--- src/rtl/tdm_demux4_pkg.sv ---
// Shared types and constants for the TDM 1:4 demultiplexer.
// Slot indexing, alignment-state encoding and the one-hot channel strobe helper.
package tdm_demux4_pkg;

  localparam int NSLOT  = 4;
  localparam int SLOT_W = $clog2(NSLOT);
  localparam int MISS_W = 3;

  typedef enum logic {
    ST_HUNT   = 1'b0,
    ST_LOCKED = 1'b1
  } state_e;

  function automatic logic [NSLOT-1:0] slot_onehot(input logic [SLOT_W-1:0] s);
    slot_onehot = NSLOT'(1) << s;
  endfunction

endpackage

--- src/rtl/tdm_slot_ctr.sv ---
// Slot position counter for the demux: wraps modulo NSLOT.
// Clear has priority over load-to-1, which has priority over increment.
module tdm_slot_ctr
  import tdm_demux4_pkg::*;
(
  input  logic              clk,
  input  logic              rst_n,
  input  logic              clr,
  input  logic              load1,
  input  logic              inc,
  output logic [SLOT_W-1:0] slot
);

  logic [SLOT_W-1:0] slot_d, slot_q;

  always_comb begin
    slot_d = slot_q;
    if (clr) begin
      slot_d = '0;
    end else if (load1) begin
      slot_d = SLOT_W'(1);
    end else if (inc) begin
      slot_d = slot_q + SLOT_W'(1);
    end
  end

  always_ff @(posedge clk or negedge rst_n) begin
    if (!rst_n) begin
      slot_q <= '0;
    end else begin
      slot_q <= slot_d;
    end
  end

  assign slot = slot_q;

endmodule

--- src/rtl/tdm_demux4.sv ---
// Receive-side TDM 1:4 demultiplexer with frame assembly and hunt/lock alignment.
// The slot-0 beat carries fsync; missing syncs are flywheeled up to MISS_LIMIT-1 times.
module tdm_demux4
  import tdm_demux4_pkg::*;
#(
  parameter int W          = 1,
  parameter int MISS_LIMIT = 2
) (
  input  logic               clk,
  input  logic               rst_n,
  input  logic [W-1:0]       din,
  input  logic               din_vld,
  input  logic               fsync,
  output logic [NSLOT*W-1:0] ch_data,
  output logic [NSLOT-1:0]   ch_strobe,
  output logic [NSLOT*W-1:0] frame_data,
  output logic               frame_valid,
  output logic               locked,
  output logic               sync_err
);

  localparam logic [MISS_W-1:0] MISS_LIM_V = MISS_W'(MISS_LIMIT);
  localparam logic [SLOT_W-1:0] LAST_SLOT  = SLOT_W'(NSLOT - 1);

  state_e state_d, state_q;
  logic [MISS_W-1:0] miss_d, miss_q, miss_inc;

  logic [(NSLOT-1)*W-1:0] shadow_d, shadow_q;
  logic [NSLOT*W-1:0]     ch_data_d, ch_data_q;
  logic [NSLOT*W-1:0]     frame_data_d, frame_data_q;
  logic [NSLOT-1:0]       ch_strobe_d, ch_strobe_q;
  logic                   frame_valid_d, frame_valid_q;
  logic                   sync_err_d, sync_err_q;

  logic              slot_clr, slot_load1, slot_inc;
  logic [SLOT_W-1:0] slot;
  logic              accept;
  logic [SLOT_W-1:0] acc_slot;

  tdm_slot_ctr u_slot_ctr (
    .clk   (clk),
    .rst_n (rst_n),
    .clr   (slot_clr),
    .load1 (slot_load1),
    .inc   (slot_inc),
    .slot  (slot)
  );

  // Alignment control: decides whether this beat is accepted and at which slot.
  always_comb begin
    state_d    = state_q;
    miss_d     = miss_q;
    miss_inc   = miss_q + MISS_W'(1);
    sync_err_d = 1'b0;
    accept     = 1'b0;
    acc_slot   = slot;
    slot_clr   = 1'b0;
    slot_load1 = 1'b0;
    slot_inc   = 1'b0;
    if (din_vld) begin
      unique case (state_q)
        ST_HUNT: begin
          if (fsync) begin
            state_d    = ST_LOCKED;
            miss_d     = '0;
            accept     = 1'b1;
            acc_slot   = '0;
            slot_load1 = 1'b1;
          end
        end
        ST_LOCKED: begin
          if (slot == '0) begin
            if (fsync) begin
              miss_d   = '0;
              accept   = 1'b1;
              slot_inc = 1'b1;
            end else begin
              sync_err_d = 1'b1;
              if (miss_inc >= MISS_LIM_V) begin
                state_d  = ST_HUNT;
                miss_d   = '0;
                slot_clr = 1'b1;
              end else begin
                miss_d   = miss_inc;
                accept   = 1'b1;
                slot_inc = 1'b1;
              end
            end
          end else if (fsync) begin
            // Early sync restarts the frame here; the partial frame never completes.
            sync_err_d = 1'b1;
            miss_d     = '0;
            accept     = 1'b1;
            acc_slot   = '0;
            slot_load1 = 1'b1;
          end else begin
            accept   = 1'b1;
            slot_inc = 1'b1;
          end
        end
        default: state_d = ST_HUNT;
      endcase
    end
  end

  // Steering and frame assembly for an accepted beat.
  always_comb begin
    ch_data_d     = ch_data_q;
    ch_strobe_d   = '0;
    shadow_d      = shadow_q;
    frame_data_d  = frame_data_q;
    frame_valid_d = 1'b0;
    if (accept) begin
      ch_strobe_d = slot_onehot(acc_slot);
      for (int k = 0; k < NSLOT; k++) begin
        if (acc_slot == SLOT_W'(k)) begin
          ch_data_d[k*W +: W] = din;
        end
      end
      for (int k = 0; k < NSLOT - 1; k++) begin
        if (acc_slot == SLOT_W'(k)) begin
          shadow_d[k*W +: W] = din;
        end
      end
      if (acc_slot == LAST_SLOT) begin
        frame_data_d  = {din, shadow_q};
        frame_valid_d = 1'b1;
      end
    end
  end

  always_ff @(posedge clk or negedge rst_n) begin
    if (!rst_n) begin
      state_q       <= ST_HUNT;
      miss_q        <= '0;
      shadow_q      <= '0;
      ch_data_q     <= '0;
      ch_strobe_q   <= '0;
      frame_data_q  <= '0;
      frame_valid_q <= 1'b0;
      sync_err_q    <= 1'b0;
    end else begin
      state_q       <= state_d;
      miss_q        <= miss_d;
      shadow_q      <= shadow_d;
      ch_data_q     <= ch_data_d;
      ch_strobe_q   <= ch_strobe_d;
      frame_data_q  <= frame_data_d;
      frame_valid_q <= frame_valid_d;
      sync_err_q    <= sync_err_d;
    end
  end

  assign ch_data     = ch_data_q;
  assign ch_strobe   = ch_strobe_q;
  assign frame_data  = frame_data_q;
  assign frame_valid = frame_valid_q;
  assign sync_err    = sync_err_q;
  assign locked      = (state_q == ST_LOCKED);

endmodule

--- config.mk ---
export PLATFORM = asap7
export DESIGN_NAME = tdm_demux4
export DESIGN_NICKNAME = d
export VERILOG_FILES = /design/src/rtl/tdm_demux4_pkg.sv /design/src/rtl/tdm_slot_ctr.sv /design/src/rtl/tdm_demux4.sv
export SDC_FILE = /design/constraint.sdc
export NUM_CORES = 1
export LEC_CHECK = 0
export BUFFER_PORTS_ARGS = -buffer_cell BUFx2_ASAP7_75t_R
export CORE_MARGIN = 2
export CORE_UTILIZATION = 35
export CORNER = BC
export DETAILED_ROUTE_END_ITERATION = 6
export PLACE_DENSITY = 0.62
export SLEW_MARGIN = 20
export SYNTH_ARGS = -nofsm -noshare
export SYNTH_HDL_FRONTEND = slang
export SYNTH_HIERARCHICAL = 1
export SYNTH_MINIMUM_KEEP_SIZE = 0
export SYNTH_SLANG_ARGS = --single-unit
--- constraint.sdc ---
# times in ps, capacitances in fF
create_clock -name clk -period 200 [get_ports clk]
set_clock_uncertainty 5 [all_clocks]
set_input_delay 50 -clock clk [delete_from_list [all_inputs] [get_ports clk]]
set_output_delay 50 -clock clk [all_outputs]
set_load 1 [all_outputs]
**Yosys cells after proc, flatten, opt, wreduce, memory -nomap -nowiden**

Cells that the tools add are included.

- Shifts and indexed selects: 1
- Muxes and demuxes: 36
- Equal/unequal tests: 3
- Reduce and logical (&&, ||, !) cells: 7
- Bitwise logic cells: 1
- $lt $le $gt $ge: 1
- Add/sub/neg operators: 2

Operators with widths:

| kind | number |
|---|---|
| 1-bit 2-to-1 mux | 21 |
| 2-bit 2-to-1 mux | 6 |
| 3-bit 2-to-1 mux | 4 |
| 2-bit AND reduction | 4 |
| 3-bit one-hot mux with 2 select lines | 1 |
| 2-bit equality test (second input constant) | 2 |
| 2-bit logical NOT | 2 |
| 4-bit 2-to-1 mux | 1 |
| 1-bit one-hot mux with 2 select lines | 2 |
| 2-bit one-hot mux with 2 select lines | 1 |
| 1-bit by 2-bit << shifter with 4-bit output (first input constant) | 1 |
| 3-bit by 1-bit adder with 3-bit output (second input constant) | 1 |
| 3-bit by 2-bit >= comparator with 1-bit output (second input constant) | 1 |
| 3-bit nonzero test | 1 |
| 2-bit by 1-bit adder with 2-bit output (second input constant) | 1 |
| 2-bit by 1-bit equality test with 1-bit output (second input constant) | 1 |
| 1-bit inverter | 1 |

- Bits in registers: 20
- Input port bits: 5
- Output and inout port bits: 15

**Longest topological paths before layout**

Gate-level depths: netlist of run 1.

- Depth in word-level cells: 10
- Depth in mapped cells: 7
- Mapped depth without buffers: 6

**By module**

Netlist of run 1, hierarchy kept.

By module, submodules not included:

| module | instances | cells each | area an instance (sq um) |
|---|---|---|---|
| tdm_demux4 | 1 | 80 | 11.445 |
| tdm_slot_ctr | 1 | 13 | 1.618 |

**Least setup slack after synthesis of run 1**

OpenSTA, ideal clock, no wires.

- Kind: flip-flop to flip-flop
- From: register u_slot_ctr.slot_q[0], in the netlist u_slot_ctr/slot[0]
- To: register u_slot_ctr.slot_q[1], in the netlist u_slot_ctr/slot[1]
- Cell stages (with the launch flop): 8
- Setup slack: -10.8 ps
- Arrival: 190.9 ps
- Path buffers: 1
- Required time: 180.1 ps
- Setup time: 14.9 ps
- Path through: DFFASRHQNx1 > INVx3 > BUFx3 > OR5x2 > OA211x2 > INVx1 > OR3x1 > AND4x2

RTL lines:

| what | RTL line | text |
|---|---|---|
| start, declared | tdm_slot_ctr.sv:14 | `logic [SLOT_W-1:0] slot_d, slot_q;` |
| start signal, assigned | tdm_slot_ctr.sv:31 | `slot_q <= slot_d;` |
| 2-bit logical NOT | tdm_demux4.sv:72 | `if (slot == '0) begin` |
| 1-bit 2-to-1 mux | tdm_demux4.sv:72 |  |
| 1-bit 2-to-1 mux | tdm_demux4.sv:61 | `unique case (state_q)` |
| 1-bit 2-to-1 mux | tdm_demux4.sv:60 | `if (din_vld) begin` |
| named net slot_inc | tdm_demux4.sv:35 | `logic slot_clr, slot_load1, slot_inc;` |
| 3-bit nonzero test (no source line) | n/a |  |

The timed path passes the listed nets, and every way through them passes these cells. The select of a mux whose other input is x is not followed.
A chain may end at the register's enable or synchronous reset.

**Worst setup path in the final report of run 1**

- From: register miss_q[2]
- To: register u_slot_ctr.slot_q[1], in the netlist u_slot_ctr/slot[1]

- Word-level cells in the longest chain between the ends: 8

RTL lines:

| what | RTL line | text |
|---|---|---|
| start, declared | tdm_demux4.sv:26 | `logic [MISS_W-1:0] miss_d, miss_q, miss_inc;` |
| start signal, assigned | tdm_demux4.sv:144 | `miss_q <= miss_d;` |
| 3-bit by 1-bit adder with 3-bit output | tdm_demux4.sv:53 | `miss_inc = miss_q + MISS_W'(1);` |
| 3-bit by 2-bit >= comparator with 1-bit output | tdm_demux4.sv:79 | `if (miss_inc >= MISS_LIM_V) begin` |
| 1-bit 2-to-1 mux | tdm_demux4.sv:79 |  |
| 1-bit 2-to-1 mux | tdm_demux4.sv:73 | `if (fsync) begin` |
| 1-bit 2-to-1 mux | tdm_demux4.sv:72 |  |
| 1-bit 2-to-1 mux | tdm_demux4.sv:61 |  |
| 1-bit 2-to-1 mux | tdm_demux4.sv:60 |  |
| named net slot_inc | tdm_demux4.sv:35 |  |
| 3-bit nonzero test (no source line) | n/a |  |

The timed path passes the listed nets, and every way through them passes these cells.

==> results of run 1 <==
[synth_stat cells (all sizes together)]
cell,number,area share (%)
INV,26,9.2
DFFASRHQN,18,52
AO21,7,4.8
AND2,6,4.5
OA21,6,4.7
BUF,4,2.9
NOR2,4,2.7
OR5,4,3.7
NAND2,3,2.0
NOR3,3,3.7
AND3,2,1.5
OA211,2,1.8
TIEHI,2,0.67
XNOR2,2,2.5
AND4,1,0.89
AND5,1,0.89
AOI21,1,0.89
OR3,1,0.67
[cells by family after synthesis]
kind of cell	count (synthesis)	share of synthesized area, %
buffers and inverters	30	12.05
AND/OR/NAND/NOR	25	20.42
AO/OA/AOI/OAI	16	12.17
flip-flops	18	52.23
XOR/XNOR	2	2.455
other	2	0.6696
[cells in the final DEF, fill, tap and decap left out, types with 4 or more instances in the layout]
cell type,instances
DFFASRHQNx1,18
BUFx2,22
BUFx3,9
NOR2x1,4
OA21x2,6
AO21x1,6
TIEHIx1,18
AND2x2,5
INVx1,23
[worst max-delay path: cells and delay by family (launching register included)]
family / cells / cell delay [ps]
buf+inv: 1 / 7
simple gates: 4 / 89
compound gates: 1 / 32
flops: 1 / 51
[where the power goes]
group	leakage [nW]	total [mW]	internal, mW	switching, mW
Clock	0.283	0.0865	0.0428	0.0437
Sequential	2.02	0.213	0.183	0.0301
Combinational	5.83	0.268	0.148	0.120
[routing by layer]
layer / share of wire [%] / GRT usage, % / up-vias / wire length, um
M7: 0 / 0 / - / 0
M6: 0 / 0 / 0 / 0
M5: 3.4 / 1.119 / 0 / 8
M4: 8.9 / 1.490 / 10 / 21
M3: 44 / 5.491 / 37 / 105
M2: 43 / 6.526 / 493 / 101
M1: - / - / 357 / -
[stage by stage]
| step | instance area, um2 | std cells | hold WS (ps) | total power [mW] | TNS, ps |
|---|---|---|---|---|---|
| after floorplan | 13.79 | 109 | 28.10 | 0.4183 | -4.747 |
| after global placement | 16.58 | 174 | 38.52 | 0.4860 | 0 |
| after detailed placement | 16.58 | 174 | 39.55 | 0.4889 | 0 |
| after CTS | 17.15 | 180 | 15.48 | 0.5735 | 0 |
| after global routing | 17.23 | 181 | 14.82 | 0.5913 | -1.518 |
| final | 17.23 | 181 | 14.09 | 0.5680 | 0 |
[cell type report]
cell class	count	share of cell area (%)
Tap cell	44	7.445
Tie cell	18	4.569
Inverter	26	6.937
Clock buffer	4	2.284
Multi-Input combinational cell	43	26.57
Sequential cell	18	39.59
Timing Repair Buffer	28	12.61
[state kept, by name, indices dropped and copies added (netlist names)]
| signal | count |
|---|---|
| ch_data | 2 |
| ch_strobe | 4 |
| frame_data | 3 |
| locked | 1 |
| miss_q | 3 |
| shadow_q | 2 |
| sync_err | 1 |
| u_slot_ctr/slot | 2 |
[worst max-delay path by stage]
| stage | endpoint | depth (start not counted) | slack (ps) | startpoint |
|---|---|---|---|---|
| floorplan | u_slot_ctr/slot[1] | 6 | -5 | miss_q[1] |
| global placement | u_slot_ctr/slot[1] | 6 | 3 | miss_q[1] |
| detailed placement | u_slot_ctr/slot[1] | 6 | 0.8 | miss_q[1] |
| CTS | u_slot_ctr/slot[1] | 6 | 0.9 | miss_q[2] |
| global route | u_slot_ctr/slot[1] | 6 | -2 | miss_q[2] |
| finish | u_slot_ctr/slot[1] | 6 | 4 | miss_q[2] |
[timing repair]
action / 4_1_cts / 5_1_grt
pin swaps: 2 / 4
endpoints found under the hold margin: 0 / 0
setup endpoints to repair: 1 / 1
setup buffers: 2 / 1
gates resized for setup: 0 / 0
==> run metrics, run 1 <==
Max stage delay on crit path roughly 51 ps; IR Drop Worst-Case VDD 6.527 mV; synthesized area around 13 um2; fin crit period a little under 200 ps; global route overflow 0; Data required, critical path ~220 ps; largest net degree at the start of global routing 19; Max FO, Critical Path 3; dpl ws 0.8115 ps; Seq/Total Area, Yosys 52.23%; Routed Antenna Nets 0; Post-DP HPWL 189.1 um; WL per Instance 1.304 um; Final Slew Violations 0; RSZ-0062 raised after global routing true; gr usage total 2.982%; final setup violation count 0; Max Fclk 5096 MHz; Rel. slew slack about four fifths; Crit Path Category reg -> reg; Synth Warn # 33; CTS tree built; Vias/cell just under 5; Clock Tree Buf Depth 2; LEAKAGE slightly above 8 nW; # H-tree levels 1; R2R setup slack approximately 3.8 ps; fin nets roughly 140; clock root buffer BUFx2; critical path's slowest cell DFFASRHQNx1; final period utilization between 90% and 100%; CP endpoint kind flop; via count 897; Fin. Hold Viols 0; Finished Core Util ~48%; post-synthesis cell type count 26; hold crit path type in -> async; max-cap viol count 0; Antenna diodes 0; total CTS buffers 3; syn avg cell area ~0.14 um2; io pins 20; Sink Count 18; Post-route DRC 0; Die Y 10.11 um; core area 35.93 um2; Gate Count Post-Synth slightly above 90; crit path DAT 213 ps; multi-input logic area roughly 4.6 um2; initial core utilization 36.36%; Hold Buf Count CTS 0; Detailed Route Iter0 Violations 8; # port buffers 19; R2R Path Start miss_q[2]; ratio of cells with drive above 1 in the final layout 40.15%; cell chain of the critical path NOR3x1 -> OR5x2 -> OA211x2 -> INVx1 -> OR3x1 -> AND4x2; fin worst setup slack roughly 3.8 ps; Slew @ Worst Pin between 50 and 60 ps; Die W a little over 10 um; status completed; first-pass GRT wire length 388 um; CP startpoint kind flop; Clock Latency Late Sink 34 ps; RD Place Congestion 0.4993; Reg-to-Reg End u_slot_ctr/slot[1]; vias in the first global route 848; Routed Wire Length 236 um; filler instances between 150 and 200; register area 6.823 um2; PD cells 32960 mW/mm2; worst r2r path cells 6; row cnt 22; Syn-to-layout area delta 31.92%; synthesis-stage register bit count 18; DR pass1 iterations 3; die area 102.2 um2; clock slew at reported path FFs 24 ps
No activity file was read; power rests on OpenSTA's default activity.
==> run 2: changes to the inputs <==
--- a/config.mk
+++ b/config.mk
@@ -10,6 +10,7 @@
 export CORE_UTILIZATION = 35
 export CORNER = BC
 export DETAILED_ROUTE_END_ITERATION = 6
+export GPL_TIMING_DRIVEN = 0
 export PLACE_DENSITY = 0.62
 export SLEW_MARGIN = 20
 export SYNTH_ARGS = -nofsm -noshare
==> run 2 against run 1 <==
Design area fell by 0.76%. Final cell count fell by 1.1%. Wire length fell by 5.1%. Highest routed layer unchanged. Critical endpoint unchanged. Combinational power barely moved. Maximum frequency barely moved. Register-to-register slack barely moved. Sequential power barely moved. Global-route usage fell by 0.058 points.
==> run metrics, run 2 (same netlist as run 1, synthesis figures left out) <==
status completed; commonest non-fill, non-tap cell in the layout BUFx2; LEAKAGE 7.989 nW; Max FO, Critical Path 3; ratio of cells with drive above 1 in the final layout 40.00%; vias in the first global route 838; R2R Path Start miss_q[1]; Post-Route Setup TNS 0 ps; first-pass GRT wire length 385 um; Data required, critical path between 200 and 250 ps; # port buffers 19; CP startpoint kind flop; Die W 10.11 um; DRT M2 WL 89 um; die area 102.2 um2; max-cap viol count 0; hold crit path type in -> async; crit path DAT 212 ps; Slew @ Worst Pin 59.81 ps; WL per Instance around 1.3 um; initial core utilization 36.36%; Final Slew Violations 0; gr usage total around 3%; Die Y 10.11 um; Post-route DRC 0; Routed Wire Length 224 um; Hold Buf Count CTS 0; Clock Latency Late Sink between 30 and 40 ps; multi-input logic area 4.578 um2; RD Place Congestion roughly 0.48; commonest non-fill, non-tap cells in the layout BUFx2, INVx1, DFFASRHQNx1, TIEHIx1; filler instances 196; Bufs and invs on worst path 1; Max Fclk 5096 MHz; # H-tree levels 1; Rel. slew slack between 80% and 90%; global route overflow 0; Fin. Hold Viols 0; Detailed Route Iter0 Violations 18; final setup violation count 0; Reg-to-Reg End u_slot_ctr/slot[1]; clock slew at reported path FFs 23 ps; DR pass1 iterations 2; RSZ-0062 raised after global routing true; Routed Antenna Nets 0; core area 35.93 um2; io pins 20; total CTS buffers 3; Crit Path Category reg -> reg; M3 WL post-DR 103 um; Vias/cell 4.872; cell chain of the critical path NOR3x1 -> OR5x2 -> OA211x2 -> INVx2 -> OR3x1 -> AND4x2; Final Power ~0.56 mW; IR Drop Worst-Case VDD between 5 and 6 mV; critical path's slowest cell DFFASRHQNx1; Syn-to-layout area delta 30.91%; largest net degree at the start of global routing 19; CP endpoint kind flop; fin crit period about 200 ps; WL M4 around 23 um; clock root buffer BUFx2; Antenna diodes 0; Post-DP HPWL between 150 and 200 um; Sink Count 18; Clock Tree Buf Depth 2; Top delay family on crit path simple AND/OR/NAND/NOR gates; number of flip-flops in the largest register 4; CTS tree built; PD cells 32930 mW/mm2; R2R setup slack between 3 and 4 ps; worst r2r path cells 6; final period utilization between 90% and 100%; via count 872; Max stage delay on crit path 51 ps; row cnt 22; register area 6.823 um2; stages on the worst setup path 6; fin nets 141
-- run 2: final cells by class --
type                    instances  area share [%]
flip-flops and latches         18           39.90
multi-input cells              43           26.77
repair buffers                 23           10.14
well taps                      44           7.502
inverters                      26           7.076
tie cells                      18           4.604
clock buffers                   4           2.302
plain buffers                   3           1.705
-- run 2: metrics by stage --
stage | hold WS (ps) | worst slack, ps | cells | area [um2] | util [%]
after global routing | 15.80 | -0.3828 | 179 | 17.10 | 47.61
final | 16.14 | 3.771 | 179 | 17.10 | 47.61
after detailed placement | 39.03 | -12.81 | 172 | 16.46 | 45.82
after CTS | 16.43 | 3.893 | 179 | 17.09 | 47.56
after global placement | 38.91 | -9.852 | 172 | 16.46 | 45.82
after floorplan | 28.10 | -4.747 | 109 | 13.79 | -
-- run 2: per-layer routing --
layer | up-vias | global-route usage (%) | part of all wire, %
M5 | 0 | 0.9536 | 3.1
M2 | 455 | 6.257 | 40
M7 | - | 0 | 0
M4 | 11 | 1.248 | 10
M3 | 53 | 5.767 | 46
M6 | 0 | 0 | 0
M1 | 353 | - | -
-- run 2: how the worst max path moves through the flow --
stage / end / startpoint
after detailed placement: u_slot_ctr/slot[1] / u_slot_ctr/slot[0]
after CTS: u_slot_ctr/slot[1] / miss_q[1]
after global placement: u_slot_ctr/slot[1] / u_slot_ctr/slot[0]
after floorplan: u_slot_ctr/slot[1] / miss_q[1]
final: u_slot_ctr/slot[1] / miss_q[1]
after global routing: u_slot_ctr/slot[1] / miss_q[1]
-- run 2: where the power goes --
group	internal [mW]	switching [mW]
Clock	0.0428	0.0416
Combinational	0.146	0.119
Sequential	0.183	0.0307
-- run 2: timing repair --
item / 4_1_cts / 5_1_grt
endpoints found under the setup margin: 2 / 1
setup buffers: 4 / 0
gates resized for setup: 0 / 1
pin swaps: 2 / 0
==> run 3: changes to the inputs <==
--- a/config.mk
+++ b/config.mk
@@ -11,10 +11,8 @@
 export CORNER = BC
 export DETAILED_ROUTE_END_ITERATION = 6
 export GPL_TIMING_DRIVEN = 0
-export PLACE_DENSITY = 0.62
+export PLACE_DENSITY = 0.63
 export SLEW_MARGIN = 20
 export SYNTH_ARGS = -nofsm -noshare
 export SYNTH_HDL_FRONTEND = slang
-export SYNTH_HIERARCHICAL = 1
-export SYNTH_MINIMUM_KEEP_SIZE = 0
 export SYNTH_SLANG_ARGS = --single-unit
==> run 3 against run 2 <==
Combinational power fell by 42%. Hold slack better by 1.2 ps. Sequential share of layout area rose by 2.9 points. Clock-buffer cell count fell by 1. Non-clock buffer count down 4. Sequential cell count is the same. Maximum frequency up 13%. Total power decreased by 32%. Critical path type is now reg -> out. Critical endpoint is now locked. Largest cell class unchanged. Largest power group is now registers.
==> run metrics, run 3 <==
Die W 9.961 um; Detailed Route Iter0 Violations 31; non-filler cells, final 164; final setup violation count 0; row cnt 21; Max stage delay on crit path 47 ps; ratio of cells with drive above 1 in the final layout 34.43%; vias in the first global route about 740; Area contributors post-synth DFFASRHQNx1, INVx1, NAND2x1; Routed Antenna Nets 0; die area 99.22 um2; Reg-to-Reg End frame_data[0]; via count 789; Syn-to-layout area delta 28.13%; ys flop type DFFASRHQNx1; placed cell count between 150 and 200; # H-tree levels 1; Synth async-reset ratio 100.0%; CTS tree built; LEAKAGE approximately 6.8 nW; IR Drop Worst-Case VDD 11.22 mV; number of flip-flops in the largest register 4; Post-DP HPWL 166.6 um; clock root buffer BUFx2; cell chain of the critical path INVx1 -> BUFx2; critical path's slowest cell DFFASRHQNx1; RSZ-0062 raised after global routing false; Die Y 9.961 um; Max FO, Critical Path 5; R2R Path Start u_slot_ctr.slot[0]; Fin. Hold Viols 0; worst r2r path cells 5; syn avg cell area 0.1481 um2; fin nets 129; gr usage total 2.679%; Routed Wire Length around 210 um; synthesis-stage register bit count 18; CP startpoint kind flop; Gate Count Post-Synth 84; DR pass1 iterations 2; PD cells 24090 mW/mm2; postcts setup bufs 0; crit path DAT approximately 120 ps; Clock Tree Buf Depth 2; Yosys top cell area share 54.87%; status completed; first-pass GRT wire length 344 um; WL per Instance between 1 and 1.5 um; Rel. slew slack 81.54%; core area 33.37 um2; commonest non-fill, non-tap cell in the layout BUFx2; hold crit path type in -> async; DRT M2 WL approximately 89 um; Post-route DRC 0; global route overflow 0; Crit Path Category reg -> out; synthesized area 12.44 um2; Hold Buf Count CTS 0; initial core utilization 37.27%; commonest non-fill, non-tap cells in the layout BUFx2, INVx1, DFFASRHQNx1, TIEHIx1, NAND2x1; Seq/Total Area, Yosys 54.87%; post-synthesis cell type count 25; Vias/cell 4.811; Post-Route Setup TNS 0 ps; CP endpoint kind primary output; Slew @ Worst Pin between 50 and 60 ps; final period utilization 87.19%; most frequent cells after synthesis INVx1, DFFASRHQNx1, NAND2x1; largest net degree at the start of global routing 19; Final Slew Violations 0; fin crit period approximately 170 ps; clock slew at reported path FFs 21 ps; R2R setup slack roughly 30 ps; leading area contributor after synthesis DFFASRHQNx1; Antenna diodes 0; Max Fclk 5735 MHz; top-count cell post-synth INVx1; # port buffers 18; Synth Warn # 1; RD Place Congestion 0.4711; WL M4 18 um; post_cts resized 0; Clock Latency Late Sink 32 ps; Data required, critical path between 100 and 150 ps; total CTS buffers 3; io pins 20; max-cap viol count 0; Sink Count 18; M3 WL post-DR 92 um
-- run 3: worst max-delay path by stage --
stage                               end  slack [ps]  cells past startpoint          startpoint
after floorplan           frame_data[1]          40                      5  u_slot_ctr.slot[0]
after global placement    frame_data[0]          26                      6             din_vld
after detailed placement  frame_data[2]          26                      6             din_vld
final                            locked          26                      2              locked
after CTS                        locked          24                      2              locked
after global routing             locked          19                      2              locked
-- run 3: kinds of logic (layout without fill, tap and decap cells) --
kind of cell / count (synthesis) / count (layout) / synth area share (%)
buffers and inverters: 25 / 46 / 10.55
and+or+nand+nor: 23 / 23 / 18.52
DFF: 18 / 18 / 54.87
AOI/OAI and AO/OA: 16 / 16 / 14.42
other: 1 / 18 / 0.3517
xor gates and xnor gates: 1 / 1 / 1.290
-- run 3: final cells by class --
cell class,count,area (um2)
fill,176,17.44
sequential,18,6.823
multi-input combinational,40,4.257
timing repair buffer,18,1.312
tap,42,1.225
inverter,21,0.9331
tie,18,0.7873
buffer,4,0.3791
clock buffer,3,0.2187
-- run 3: routing by layer --
metal / GRT usage (%) / share of wire, %
M2: 5.906 / 43
M3: 5.036 / 44
M4: 1.303 / 8.7
M5: 0.8696 / 2.9
M6: 0 / 0
M7: 0 / 0
-- run 3: power by group --
part | internal [mW] | switching, mW
clock network | 0.0205 | 0.0380
registers | 0.151 | 0.0204
logic | 0.0889 | 0.0653
total | 0.260 | 0.124
-- run 3: worst max-delay path: cells and delay by family, from the launching register on --
family	cells	cell delay (ps)
flops	1	47
buf+inv	2	40
-- run 3: through the flow --
step	setup WS, ps	utilization (%)	hold WS, ps	total power [mW]	instance area, um2
5_1_grt	18.98	47.75	16.08	0.4025	15.94
2_1_floorplan	39.74	-	28.10	0.2825	13.18
6_report	25.63	47.75	17.30	0.3839	15.94
3_5_place_dp	25.87	47.09	39.57	0.3321	15.72
3_3_place_gp	25.61	47.09	38.42	0.3298	15.72
4_1_cts	24.18	47.75	17.64	0.3899	15.94
